===== config.mk =====
export PLATFORM = asap7
export DESIGN_NAME = pwm_capture
export DESIGN_NICKNAME = d
export VERILOG_FILES = /design/src/rtl/pwm_pkg.sv /design/src/rtl/pwm_input_sync.sv /design/src/rtl/pwm_capture.sv
export SDC_FILE = /design/constraint.sdc
export NUM_CORES = 1
export LEC_CHECK = 0
export ABC_AREA = 1
export BUFFER_PORTS_ARGS = -buffer_cell BUFx2_ASAP7_75t_R
export CORE_UTILIZATION = 55
export CORNER = BC
export CTS_CLUSTER_SIZE = 40
export DETAILED_ROUTE_END_ITERATION = 6
export PLACE_DENSITY_LB_ADDON = 0.25
export SLEW_MARGIN = 0
export SYNTH_ARGS = -nofsm -noshare
export SYNTH_HDL_FRONTEND = slang
export SYNTH_SLANG_ARGS = --single-unit
export TNS_END_PERCENT = 30

===== constraint.sdc =====
# times in ps, capacitances in fF
create_clock -name clk -period 570 [get_ports clk]
set_input_delay 85.5 -clock clk [delete_from_list [all_inputs] [get_ports clk]]
set_output_delay 85.5 -clock clk [all_outputs]
set_load 1 [all_outputs]

===== src/rtl/pwm_pkg.sv =====
// rtl/pwm_pkg.sv - shared PWM defaults, FSM states and period helper
// Used by both the PWM generator and pwm_capture so the two ends agree on the
// waveform rule: period = 2^WORD_LENGTH << freq, high time = duty << freq.
package pwm_pkg;

    localparam int DEFAULT_WORD_LENGTH = 8;
    localparam int DEFAULT_FREQ_LENGTH = 2;

    // Longest legal period: the largest frequency code at the default widths.
    localparam int MAX_PERIOD = (2 ** DEFAULT_WORD_LENGTH) << (2 ** DEFAULT_FREQ_LENGTH - 1);

    typedef enum logic [1:0] {
        IDLE,
        SYNC,
        HIGH,
        LOW
    } state_t;

    // Period in clocks produced by frequency code k.
    function automatic int period_of(input int k, input int word_length = DEFAULT_WORD_LENGTH);
        return (2 ** word_length) << k;
    endfunction

endpackage


===== src/rtl/pwm_input_sync.sv =====
// rtl/pwm_input_sync.sv - 2-flop synchronizer with edge detection for the PWM line
// Ports:
//   clk, reset     system clock, synchronous active-high reset
//   pwm_input      asynchronous PWM line
//   level          synchronized line level
//   rise, fall     single-cycle edge strobes derived from level and its previous value
module pwm_input_sync (
    input  logic clk,
    input  logic reset,
    input  logic pwm_input,
    output logic level,
    output logic rise,
    output logic fall
);

    logic meta;
    logic sync;
    logic prev;

    always_ff @(posedge clk) begin
        if (reset) begin
            meta <= 1'b0;
            sync <= 1'b0;
            prev <= 1'b0;
        end else begin
            meta <= pwm_input;
            sync <= meta;
            prev <= sync;
        end
    end

    assign level = sync;
    assign rise  = sync & ~prev;
    assign fall  = ~sync & prev;

endmodule


===== src/rtl/pwm_capture.sv =====
// rtl/pwm_capture.sv - decodes a PWM waveform back into duty cycle and frequency code
// Ports:
//   clk, reset   system clock, synchronous active-high reset
//   start        enable; low forces IDLE
//   pwm_input    asynchronous PWM line
//   dutyCycle    last decoded duty cycle
//   frequency    last decoded frequency code
//   valid        one-cycle pulse per decoded period (or 0% duty timeout)
//   locked       level, last measurement was good
//   error        one-cycle pulse on bad period, bad high time or stuck-high line
module pwm_capture
    import pwm_pkg::*;
#(
    parameter int WORD_LENGTH = DEFAULT_WORD_LENGTH,
    parameter int FREQ_LENGTH = DEFAULT_FREQ_LENGTH,
    parameter int CNT_WIDTH   = WORD_LENGTH + 2 ** FREQ_LENGTH
) (
    input  logic                   clk,
    input  logic                   reset,
    input  logic                   start,
    input  logic                   pwm_input,
    output logic [WORD_LENGTH-1:0] dutyCycle,
    output logic [FREQ_LENGTH-1:0] frequency,
    output logic                   valid,
    output logic                   locked,
    output logic                   error
);

    localparam int NUM_FREQ = 2 ** FREQ_LENGTH;
    localparam logic [CNT_WIDTH-1:0] MAX_CNT = CNT_WIDTH'(period_of(NUM_FREQ - 1, WORD_LENGTH));

    logic sync_level;
    logic sync_rise;
    logic sync_fall;

    pwm_input_sync u_sync (
        .clk       (clk),
        .reset     (reset),
        .pwm_input (pwm_input),
        .level     (sync_level),
        .rise      (sync_rise),
        .fall      (sync_fall)
    );

    state_t                 state;
    logic [CNT_WIDTH-1:0]   cnt;
    logic [CNT_WIDTH-1:0]   hi_cnt;
    logic [CNT_WIDTH-1:0]   cnt_inc;
    logic                   timeout;

    logic                   k_found;
    logic [FREQ_LENGTH-1:0] k_sel;
    logic [CNT_WIDTH-1:0]   low_mask;
    logic                   decode_ok;
    logic [WORD_LENGTH-1:0] duty_dec;

    // A rise on the same cycle the counter tops out closes a legal
    // MAX_PERIOD waveform, so it wins over the timeout.
    assign cnt_inc = (cnt == MAX_CNT) ? cnt : cnt + CNT_WIDTH'(1);
    assign timeout = (cnt == MAX_CNT) && !sync_rise;

    // Period P = cnt and high time H = hi_cnt at the closing rise.
    always_comb begin
        k_found = 1'b0;
        k_sel   = '0;
        for (int k = 0; k < NUM_FREQ; k++) begin
            if (cnt == CNT_WIDTH'(period_of(k, WORD_LENGTH))) begin
                k_found = 1'b1;
                k_sel   = FREQ_LENGTH'(k);
            end
        end
        low_mask  = (CNT_WIDTH'(1) << k_sel) - CNT_WIDTH'(1);
        decode_ok = k_found && ((hi_cnt & low_mask) == '0) && (hi_cnt < cnt);
        duty_dec  = WORD_LENGTH'(hi_cnt >> k_sel);
    end

    always_ff @(posedge clk) begin
        if (reset) begin
            state     <= IDLE;
            cnt       <= '0;
            hi_cnt    <= '0;
            dutyCycle <= '0;
            frequency <= '0;
            valid     <= 1'b0;
            locked    <= 1'b0;
            error     <= 1'b0;
        end else begin
            valid <= 1'b0;
            error <= 1'b0;
            if (!start) begin
                state  <= IDLE;
                cnt    <= '0;
                hi_cnt <= '0;
                locked <= 1'b0;
            end else if (state != IDLE && timeout) begin
                // No rise for a whole MAX_PERIOD: the line is stuck.
                cnt   <= CNT_WIDTH'(1);
                state <= SYNC;
                if (sync_level) begin
                    error  <= 1'b1;
                    locked <= 1'b0;
                end else begin
                    valid     <= 1'b1;
                    dutyCycle <= '0;
                    locked    <= 1'b1;
                end
            end else begin
                case (state)
                    IDLE: begin
                        cnt    <= '0;
                        hi_cnt <= '0;
                        locked <= 1'b0;
                        state  <= SYNC;
                    end
                    SYNC: begin
                        if (sync_rise) begin
                            cnt   <= CNT_WIDTH'(1);
                            state <= HIGH;
                        end else begin
                            cnt <= cnt_inc;
                        end
                    end
                    HIGH: begin
                        if (sync_rise) begin
                            // Second rise without a fall in between.
                            error  <= 1'b1;
                            locked <= 1'b0;
                            cnt    <= CNT_WIDTH'(1);
                        end else begin
                            cnt <= cnt_inc;
                            if (sync_fall) begin
                                hi_cnt <= cnt;
                                state  <= LOW;
                            end
                        end
                    end
                    LOW: begin
                        if (sync_rise) begin
                            cnt   <= CNT_WIDTH'(1);
                            state <= HIGH;
                            if (decode_ok) begin
                                valid     <= 1'b1;
                                dutyCycle <= duty_dec;
                                frequency <= k_sel;
                                locked    <= 1'b1;
                            end else begin
                                error  <= 1'b1;
                                locked <= 1'b0;
                            end
                        end else begin
                            cnt <= cnt_inc;
                        end
                    end
                    default: state <= IDLE;
                endcase
            end
        end
    end

endmodule


==> run summary, run 1 <==
Status -> finished clean
CP max FO -> 14
H-tree Lvls -> 2
# resized after CTS -> 0
Syn Inst Count -> 341
Final wirelength -> 611 µm
Max-cap violations -> 0
Final HPWL DP -> 480 µm
Top FF cell, synth -> DFFHQNx1
Site Rows -> 31
Setup crit end kind -> register
Startpoint Class -> register
Routed len/inst -> 1.48 µm
Die height -> 10.5 µm
Fin crit period -> 278 ps
Die width -> 10.5 µm
Final core area utilization -> 0.590
# IOs -> 17
Filler cells -> 419
Setup skew after layout -> 4.64 ps
CP required -> 600 ps
Max IR drop VDD -> 0.00116 V
Fin crit share -> 0.487
Initial Utilization -> 0.558
Worst Hold Path EP -> u_sync.level
Max-slew headroom -> 0.679
Flops & latches, synth -> 42
Largest net degree at the start of global routing -> 18
Mean number of vias per cell -> 6.18
Mapped Area -> 39.4 µm²
Ys Warns -> 1
FFs w/ async S/R, synth -> 0
Initial DRC Count -> 22
GRT overflow -> 0
Placed cell count -> 406
Slew Limit Fails -> 0
Post-CTS Setup Inserts -> 0
Total CTS buffers -> 5
Overall Power -> 184 µW
Synthesis-to-finish area growth -> 5.67%
R2r worst-path depth -> 9
Ratio of cells with drive above 1 in the final layout -> 0.246
Post-CTS Hold Fix Bufs -> 0
CTS root buffer -> BUFx2
Worst-Skew Late Latency -> 41 ps
Leak pwr -> 27.7 nW
Drc violations -> 0
# clock sinks -> 42
Die Area -> 109 µm²
Worst r2r src -> cnt[11]
Core area -> 70.5 µm²
Worst-Margin Slew -> 103 ps
Via Count -> 2,547
Syn Nets -> 345
RR Endpoint -> dutyCycle[5]
Final std cells w/o fill -> 412
Mean Syn Cell Area -> 0.115 µm²
Setup TNS -> 0 ps
DRT Pass-1 Iters -> 4
Vias in the first global route -> 2,531
Total Nets Final -> 355
Crit Path Category -> register to register
Hold slack -> 35.0 ps
CTS tree -> done
First-pass GRT wire length -> 1060 µm
Tot GR Track Use -> 0.0738
Port Buf Inserts -> 16
Antenna diode count -> 0
Number of library cell types mapped by synthesis -> 30
Placer Congestion -> 0.548
Antenna Nets Post-Route -> 0
Worst-path clk slew -> 29 ps
CTS Buffer Depth -> 2
Pwr dens -> 4420 nW/µm²
Post-synthesis sequential area ratio -> 0.311
Final Hold Vio Count -> 0
Arrival time worst endpoint -> 308 ps
Reg2Reg Setup Slack -> 292 ps
Final setup violating endpoints -> 0
Fmax -> 3600 MHz
Worst Min Path Start -> u_sync.meta
Worst hold path type -> register to register
RSZ-0062 raised after global routing -> false
Hold path depth -> 1
==> routing by layer <==
| metal | wire (µm) | up-vias | track usage |
|---|---|---|---|
| M6 | 0 | 0 | 0 |
| M7 | 0 | - | 0 |
| M5 | 13 | 0 | 0.0203 |
| M4 | 36 | 14 | 0.0198 |
| M3 | 319 | 75 | 0.165 |
| M1 | - | 1101 | - |
| M2 | 242 | 1357 | 0.150 |
==> where the power goes <==
group	switching (mW)	leakage (nW)	total (mW)	internal, mW
clock	0.0351	0.304	0.0513	0.0162
sequential	0.00153	6.91	0.114	0.112
combinational	0.0109	20.5	0.0189	0.00795
==> critical path, stage by stage, from the launching register on <==
cell      delay (ps)
DFFHQNx1          65
NOR2x1            27
NAND2x2           18
NOR2x2            14
NAND2x2           26
NOR2x2            17
NAND2x2           20
OAI21x1           37
AND2x2            29
NOR2x1             8
==> layout by cell type (no fill, tap or decap) <==
cell type,n
AND4x1,1
AND2x2,13
NOR2x1,36
AO21x1,34
OR2x2,2
BUFx2,21
AND2x4,1
OA21x2,5
NAND2x1,37
OR4x1,1
INVx1,54
AOI22x1,1
AOI21x1,10
XOR2x2,7
NOR2x2,8
NOR3x1,1
BUFx4f,1
INVx2,4
MAJx2,1
AND3x1,23
INVx4,1
AOI211x1,1
OA211x2,14
NAND3x1,3
DFFHQNx1,42
NAND2x2,8
OR3x1,1
OAI21x1,19
==> worst max path at each step <==
stage          startpoint            to  cells past startpoint
6_report          cnt[11]  dutyCycle[5]                      9
3_3_place_gp      cnt[11]  dutyCycle[5]                      9
5_1_grt           cnt[11]  dutyCycle[5]                      9
2_1_floorplan     cnt[10]  dutyCycle[3]                     12
3_5_place_dp      cnt[11]  dutyCycle[5]                      9
4_1_cts           cnt[11]  dutyCycle[5]                      9
==> synth_stat cells, drive strengths merged (3+ instances only) <==
master | n | area [µm²]
AND2 | 14 | 1.28
BUF | 13 | 1.22
OA21 | 5 | 0.510
NOR2 | 44 | 4.32
DFFHQN | 42 | 12.2
XOR2 | 7 | 1.12
AOI21 | 10 | 1.17
AND3 | 23 | 2.01
NAND3 | 3 | 0.481
INV | 59 | 2.68
OAI21 | 19 | 2.22
OA211 | 14 | 1.63
AO21 | 34 | 2.97
NAND2 | 45 | 4.40
==> sequential cells by signal, summed over array words and instances (netlist names) <==
signal	cells
frequency	2
u_sync.level	1
u_sync.prev	1
valid	1
state	2
error	1
u_sync.meta	1
hi_cnt	12
locked	1
dutyCycle	8
cnt	12
==> kinds of logic (layout without fill, tap and decap cells) <==
kind of cell / after synthesis / after routing / share of synthesized area
adders and majority gates: 1 / 1 / 0.00333
buffers and inverters: 72 / 81 / 0.0993
xor gates and xnor gates: 7 / 7 / 0.0285
AOI/OAI and AO/OA: 84 / 84 / 0.224
and+or+nand+nor: 135 / 135 / 0.333
DFF: 42 / 42 / 0.311
==> cell type report <==
cell class                      instances  area [µm²]  share of cell area
Clock buffer                            6       0.481              0.0116
Multi-Input combinational cell        227        23.2               0.558
Timing Repair Buffer                   16        1.17              0.0281
Inverter                               59        2.68              0.0645
Sequential cell                        42        12.2               0.295
Tap cell                               62        1.81              0.0435
==> per-stage QoR <==
stage                     setup slack [ps]  cell area (µm²)
final                                  292             41.6
after global routing                   278             41.6
after floorplan                        338             39.4
after global placement                 299             41.1
after detailed placement               294             41.1
after CTS                              293             41.6
(Power assumes the default switching activity.)
==> run 2: changes to the inputs <==
--- a/config.mk
+++ b/config.mk
@@ -5,7 +5,7 @@
 export SDC_FILE = /design/constraint.sdc
 export NUM_CORES = 1
 export LEC_CHECK = 0
-export ABC_AREA = 1
+export ABC_AREA = 0
 export BUFFER_PORTS_ARGS = -buffer_cell BUFx2_ASAP7_75t_R
 export CORE_UTILIZATION = 55
 export CORNER = BC
==> constraint.sdc (replaced) <==
# times in ps, capacitances in fF
create_clock -name clk -period 220 [get_ports clk]
set_input_delay 33 -clock clk [delete_from_list [all_inputs] [get_ports clk]]
set_output_delay 33 -clock clk [all_outputs]
set_load 1 [all_outputs]
==> run summary, run 2 <==
Seq pwr share -> 0.586
Max IR drop VDD -> 0.00306 V
H-tree Lvls -> 2
Routed len/inst -> 1.51 µm
# clock sinks -> 42
FFs w/ async S/R, synth -> 0
Fmax -> 4250 MHz
Placed cell count -> 419
Number of library cell types mapped by synthesis -> 34
Failing checks -> negative setup slack
Final Hold Vio Count -> 0
Synth top area share -> 0.335
Core area -> 63.4 µm²
Switching Share -> 0.231
Worst hold path type -> primary input to register
Arrival time worst endpoint -> 268 ps
Max-cap violations -> 0
Most common cell in the synthesized netlist -> DFFHQNx1
Total CTS buffers -> 5
Flops & latches, synth -> 42
Mapped Area -> 36.5 µm²
GRT overflow -> 0
Final setup violating endpoints -> 10
Synthesis-to-finish area growth -> 21.4%
Combinational share of power -> 0.064
Most frequent cells in the layout -> 50 x BUFx3, 41 x DFFHQNx1, 35 x NOR2x1
Worst-Margin Slew -> 79.0 ps
Mean Syn Cell Area -> 0.119 µm²
Cell chain of the critical path -> BUFx4f > NAND2x1 > NOR2x1 > OA211x2 > OR5x1 > OR4x1 > BUFx6f > NOR2x1 > OA21x2
Status -> complete, but fails checks
Final HPWL DP -> 503 µm
Clock share of power -> 0.351
CTS Buffer Depth -> 2
Leak pwr -> 34.9 nW
Ratio of cells with drive above 1 in the final layout -> 0.449
Die Area -> 103 µm²
# IOs -> 17
Tot GR Track Use -> 0.0814
Initial DRC Count -> 84
CTS tree -> done
Setup TNS -> -128 ps
Port Buf Inserts -> 16
CP Buf/Inv Count -> 2
Top FF cell, synth -> DFFHQNx1
Antenna Nets Post-Route -> 0
Site Rows -> 29
Vias in the first global route -> 2,569
Synth top area cells -> DFFHQNx1 34%, NOR2x1 8.4%, OA21x2 7.8%, OR3x1 5.3%, AND2x2 4.8%
Internal Power -> 378 µW
Final std cells w/o fill -> 430
DRT Pass-1 Iters -> 2
CTS root buffer -> BUFx2
Worst-path clk slew -> 30 ps
Pwr dens -> 11,100 nW/µm²
Fin crit share -> 1.07
RSZ-0062 raised after global routing -> true
Max incr delay on CP -> 55 ps
Slowest-stage cell, CP -> DFFHQNx2
Post-CTS Hold Fix Bufs -> 0
Antenna diode count -> 0
Die width -> 10.2 µm
Fin crit period -> 235 ps
Setup crit end kind -> register
Die height -> 10.2 µm
Final wirelength -> 650 µm
Max-slew headroom -> 0.753
Largest net degree at the start of global routing -> 15
CP required -> 253 ps
Post-synthesis sequential area ratio -> 0.335
Setup skew after layout -> 3.68 ps
Syn Nets -> 311
Initial Utilization -> 0.576
Most used cell along the critical path -> NOR2x1
Most common cell after layout, fill and taps aside -> BUFx3
Mean number of vias per cell -> 6.36
CP max FO -> 7
Crit Path Category -> register to register
Final Worst Setup Slack -> -15.4 ps
Ys Warns -> 1
Startpoint Class -> register
DP Worst Slack -> -16.3 ps
Biggest regs -> cnt x12, hi_cnt x12, dutyCycle x8
Syn Inst Count -> 307
Via Count -> 2,735
Overall Power -> 492 µW
Drc violations -> 0
First-pass GRT wire length -> 1090 µm
Cell taking the most area after synthesis -> DFFHQNx1
Placer Congestion -> 0.578
Net Switching -> 114 µW
Worst-Skew Late Latency -> 40 ps
Post-synth top cells -> 42 x DFFHQNx1, 35 x NOR2x1, 34 x INVx1, 28 x OA21x2, 22 x OR3x1
Total Nets Final -> 375
CP top delay family -> simple AND/OR/NAND/NOR gates
Slew Limit Fails -> 0
[run 2: final cells by class]
type                       instances  area (µm²)
inverter                          35        1.57
multi-input combinational        214        21.5
timing repair buffer              73        6.53
fill                             361        19.1
clock buffer                       8       0.787
sequential                        42        12.3
tap                               58        1.69
[run 2: through the flow]
| step | hold WS [ps] | util | area (µm²) |
|---|---|---|---|
| floorplan | 32.7 | - | 36.6 |
| global placement | 33.7 | 0.679 | 43.1 |
| detailed placement | 33.6 | 0.679 | 43.1 |
| CTS | 1.20 | 0.692 | 43.9 |
| global route | 0.0276 | 0.700 | 44.4 |
| finish | 0.251 | 0.700 | 44.4 |
[run 2: kinds of logic after synthesis]
family / count (synthesis) / share of synthesized area
DFF: 42 / 0.335
buffers and inverters: 51 / 0.0814
xor gates and xnor gates: 8 / 0.0363
adders and majority gates: 1 / 0.00359
and+or+nand+nor: 134 / 0.330
AOI/OAI and AO/OA: 71 / 0.213
[run 2: path summary, 6_finish.rpt]
path              slack [ps]         from  depth (start not counted)           end
setup / recovery         -15      cnt[10]                          9  frequency[0]
setup reg to reg         -15      cnt[10]                          9  frequency[0]
hold reg to reg           35  u_sync.meta                          1  u_sync.level
hold / removal           0.3        reset                          2         valid
[run 2: power by group through the flow]
| stage | Combinational (mW) | Clock (mW) | Sequential (mW) |
|---|---|---|---|
| floorplan | 0.0217 | 0 | 0.301 |
| global placement | 0.0302 | 0 | 0.300 |
| detailed placement | 0.0304 | 0 | 0.300 |
| CTS | 0.0305 | 0.174 | 0.288 |
| global route | 0.0324 | 0.181 | 0.289 |
| finish | 0.0313 | 0.173 | 0.288 |
[run 2: per-layer routing]
layer | vias up | global-route usage | wire [µm] | share of wire
M1 | 1169 | - | - | -
M2 | 1452 | 0.180 | 261 | 0.40
M3 | 102 | 0.174 | 327 | 0.50
M4 | 12 | 0.0219 | 53 | 0.082
M5 | 0 | 0.0161 | 7 | 0.011
M6 | 0 | 0 | 0 | 0
M7 | - | 0 | 0 | 0
[run 2: what timing repair did]
item	in CTS	in global routing
cloned	0	1
pin swaps	0	7
endpoints found under the setup margin	10	25
setup buffers	0	2
endpoints found under the hold margin	0	0
gates resized for setup	2	5
[run 2: worst register-to-register path: stages, from the launching register on]
cell	delay, ps
DFFHQNx2	55
BUFx4f	21
NAND2x1	13
NOR2x1	9
OA211x2	24
OR5x1	29
OR4x1	32
BUFx6f	19
NOR2x1	11
OA21x2	17
==> run 3: changes to the inputs <==
--- a/config.mk
+++ b/config.mk
@@ -6,11 +6,11 @@
 export NUM_CORES = 1
 export LEC_CHECK = 0
 export ABC_AREA = 0
-export BUFFER_PORTS_ARGS = -buffer_cell BUFx2_ASAP7_75t_R
 export CORE_UTILIZATION = 55
 export CORNER = BC
 export CTS_CLUSTER_SIZE = 40
 export DETAILED_ROUTE_END_ITERATION = 6
+export DONT_BUFFER_PORTS = 1
 export PLACE_DENSITY_LB_ADDON = 0.25
 export SLEW_MARGIN = 0
 export SYNTH_ARGS = -nofsm -noshare
==> run summary, run 3 (synthesis results as in run 2) <==
Fin crit share -> 1.08
RSZ-0062 raised after global routing -> true
Net Switching -> 113 µW
GR Util M2 -> 0.180
RR Endpoint -> dutyCycle[0]
GRT overflow -> 0
Vias in the first global route -> 2,564
Max incr delay on CP -> 58 ps
Final wirelength -> 660 µm
Worst-Skew Late Latency -> 41 ps
First-pass GRT wire length -> 1090 µm
Combinational share of power -> 0.063
DP Worst Slack -> -22.9 ps
Worst-path clk slew -> 28 ps
Arrival time worst endpoint -> 270 ps
Port Buf Inserts -> 0
Status -> complete, but fails checks
Setup crit end kind -> register
Site Rows -> 29
Total Nets Final -> 366
Fmax -> 4190 MHz
Die height -> 10.2 µm
Clock share of power -> 0.332
Via Count -> 2,725
Synthesis-to-finish area growth -> 19.6%
Core area -> 63.4 µm²
Final HPWL DP -> 510 µm
Worst Min Path Start -> pwm_input
M2 Wirelength -> 263 µm
Internal Power -> 363 µW
CP required -> 252 ps
Tot GR Track Use -> 0.0822
Most common cell after layout, fill and taps aside -> BUFx3
Drc violations -> 0
Placed cell count -> 408
Slowest-stage cell, CP -> DFFHQNx2
Total CTS buffers -> 5
Placed Instance Area -> 42.3 µm²
Antenna diode count -> 0
GR peak layer -> M2
Final Hold Vio Count -> 0
Pwr dens -> 10,900 nW/µm²
Leak pwr -> 34.5 nW
GRT M4 Usage -> 0.0243
Hold slack -> 3.09 ps
Max IR drop VDD -> 0.00351 V
# clock sinks -> 42
Die Area -> 103 µm²
Hold path depth -> 2
Final Worst Setup Slack -> -18.5 ps
Setup skew after layout -> 4.46 ps
DRT Pass-1 Iters -> 4
Global-route M3 utilization -> 0.177
Placer Congestion -> 0.577
R2r worst-path depth -> 8
Worst r2r src -> cnt[10]
Cell chain of the critical path -> XNOR2x1 > OA211x2 > OA211x2 > OA211x2 > OR4x1 > BUFx6f > INVx4 > AO21x2
# IOs -> 17
CTS tree -> done
Most frequent cells in the layout -> 55 x BUFx3, 40 x DFFHQNx1, 35 x NOR2x1
Ratio of cells with drive above 1 in the final layout -> 0.441
Routed len/inst -> 1.57 µm
Final std cells w/o fill -> 421
Seq pwr share -> 0.606
Initial DRC Count -> 51
H-tree Lvls -> 2
Biggest regs -> cnt x12, hi_cnt x12, dutyCycle x8
CP max FO -> 8
Final Cell Area -> 43.7 µm²
Setup TNS -> -171 ps
Worst hold path type -> primary input to register
Most used cell along the critical path -> OA211x2
Fin crit period -> 239 ps
Slew Limit Fails -> 0
Antenna Nets Post-Route -> 0
Reg2Reg Setup Slack -> -19 ps
CTS Buffer Depth -> 2
CTS root buffer -> BUFx2
Max-slew headroom -> 0.632
Largest net degree at the start of global routing -> 15
Initial Utilization -> 0.576
Crit Path Category -> register to register
Die width -> 10.2 µm
Worst Hold Path EP -> u_sync.meta
M4 WL post-DR -> 51 µm
Mean number of vias per cell -> 6.47
M3 WL -> 337 µm
Worst-Margin Slew -> 118 ps
Max-cap violations -> 0
Final setup violating endpoints -> 11
Switching Share -> 0.238
Startpoint Class -> register
Failing checks -> negative setup slack
==> run 3: routing by layer <==
layer,up-vias,share of wire
M1,1149,-
M2,1467,0.40
M3,101,0.51
M4,8,0.077
M5,0,0.011
M6,0,0
M7,-,0
==> run 3: area by class of cell <==
cell class              instances  area [µm²]
multi-input cells             214        21.5
fillers                       364        19.7
flip-flops and latches         42        12.3
repair buffers                 64        5.90
well taps                      58        1.69
inverters                      35        1.57
clock buffers                   8       0.714
==> run 3: worst max-delay path: cells and delay by family (launching register included) <==
family | cells | cell delay [ps]
AOI/OAI and AO/OA | 4 | 94
DFF | 1 | 58
xor gates and xnor gates | 1 | 19
buffers and inverters | 2 | 27
and+or+nand+nor | 1 | 30
==> run 3: worst max path at each step <==
stage | from | end | slack (ps) | cells after the start
2_1_floorplan | cnt[11] | frequency[0] | -22 | 9
3_3_place_gp | cnt[10] | dutyCycle[5] | -21 | 8
3_5_place_dp | cnt[10] | dutyCycle[5] | -23 | 8
4_1_cts | cnt[10] | dutyCycle[0] | -17 | 8
5_1_grt | cnt[10] | frequency[0] | -24 | 8
6_report | cnt[10] | dutyCycle[0] | -19 | 8
==> run 3: through the flow <==
| step | util | power, mW |
|---|---|---|
| global placement | 0.667 | 0.327 |
| finish | 0.689 | 0.476 |
| floorplan | - | 0.322 |
| CTS | 0.686 | 0.476 |
| detailed placement | 0.667 | 0.327 |
| global route | 0.689 | 0.486 |
==> run 3: timing repair <==
action | CTS | global route
cloned | 1 | 0
endpoints found under the setup margin | 24 | 25
pin swaps | 15 | 3
endpoints found under the hold margin | 4 | 0
hold buffers | 3 | 0
gates resized for setup | 6 | 2
setup buffers | 1 | 0
==> run 3: power by group through the flow <==
| stage | combinational [mW] | clock (mW) | sequential (mW) |
|---|---|---|---|
| CTS | 0.0293 | 0.158 | 0.288 |
| detailed placement | 0.0276 | 0 | 0.300 |
| floorplan | 0.0217 | 0 | 0.301 |
| finish | 0.0298 | 0.158 | 0.288 |
| global placement | 0.0275 | 0 | 0.300 |
| global route | 0.0308 | 0.167 | 0.289 |
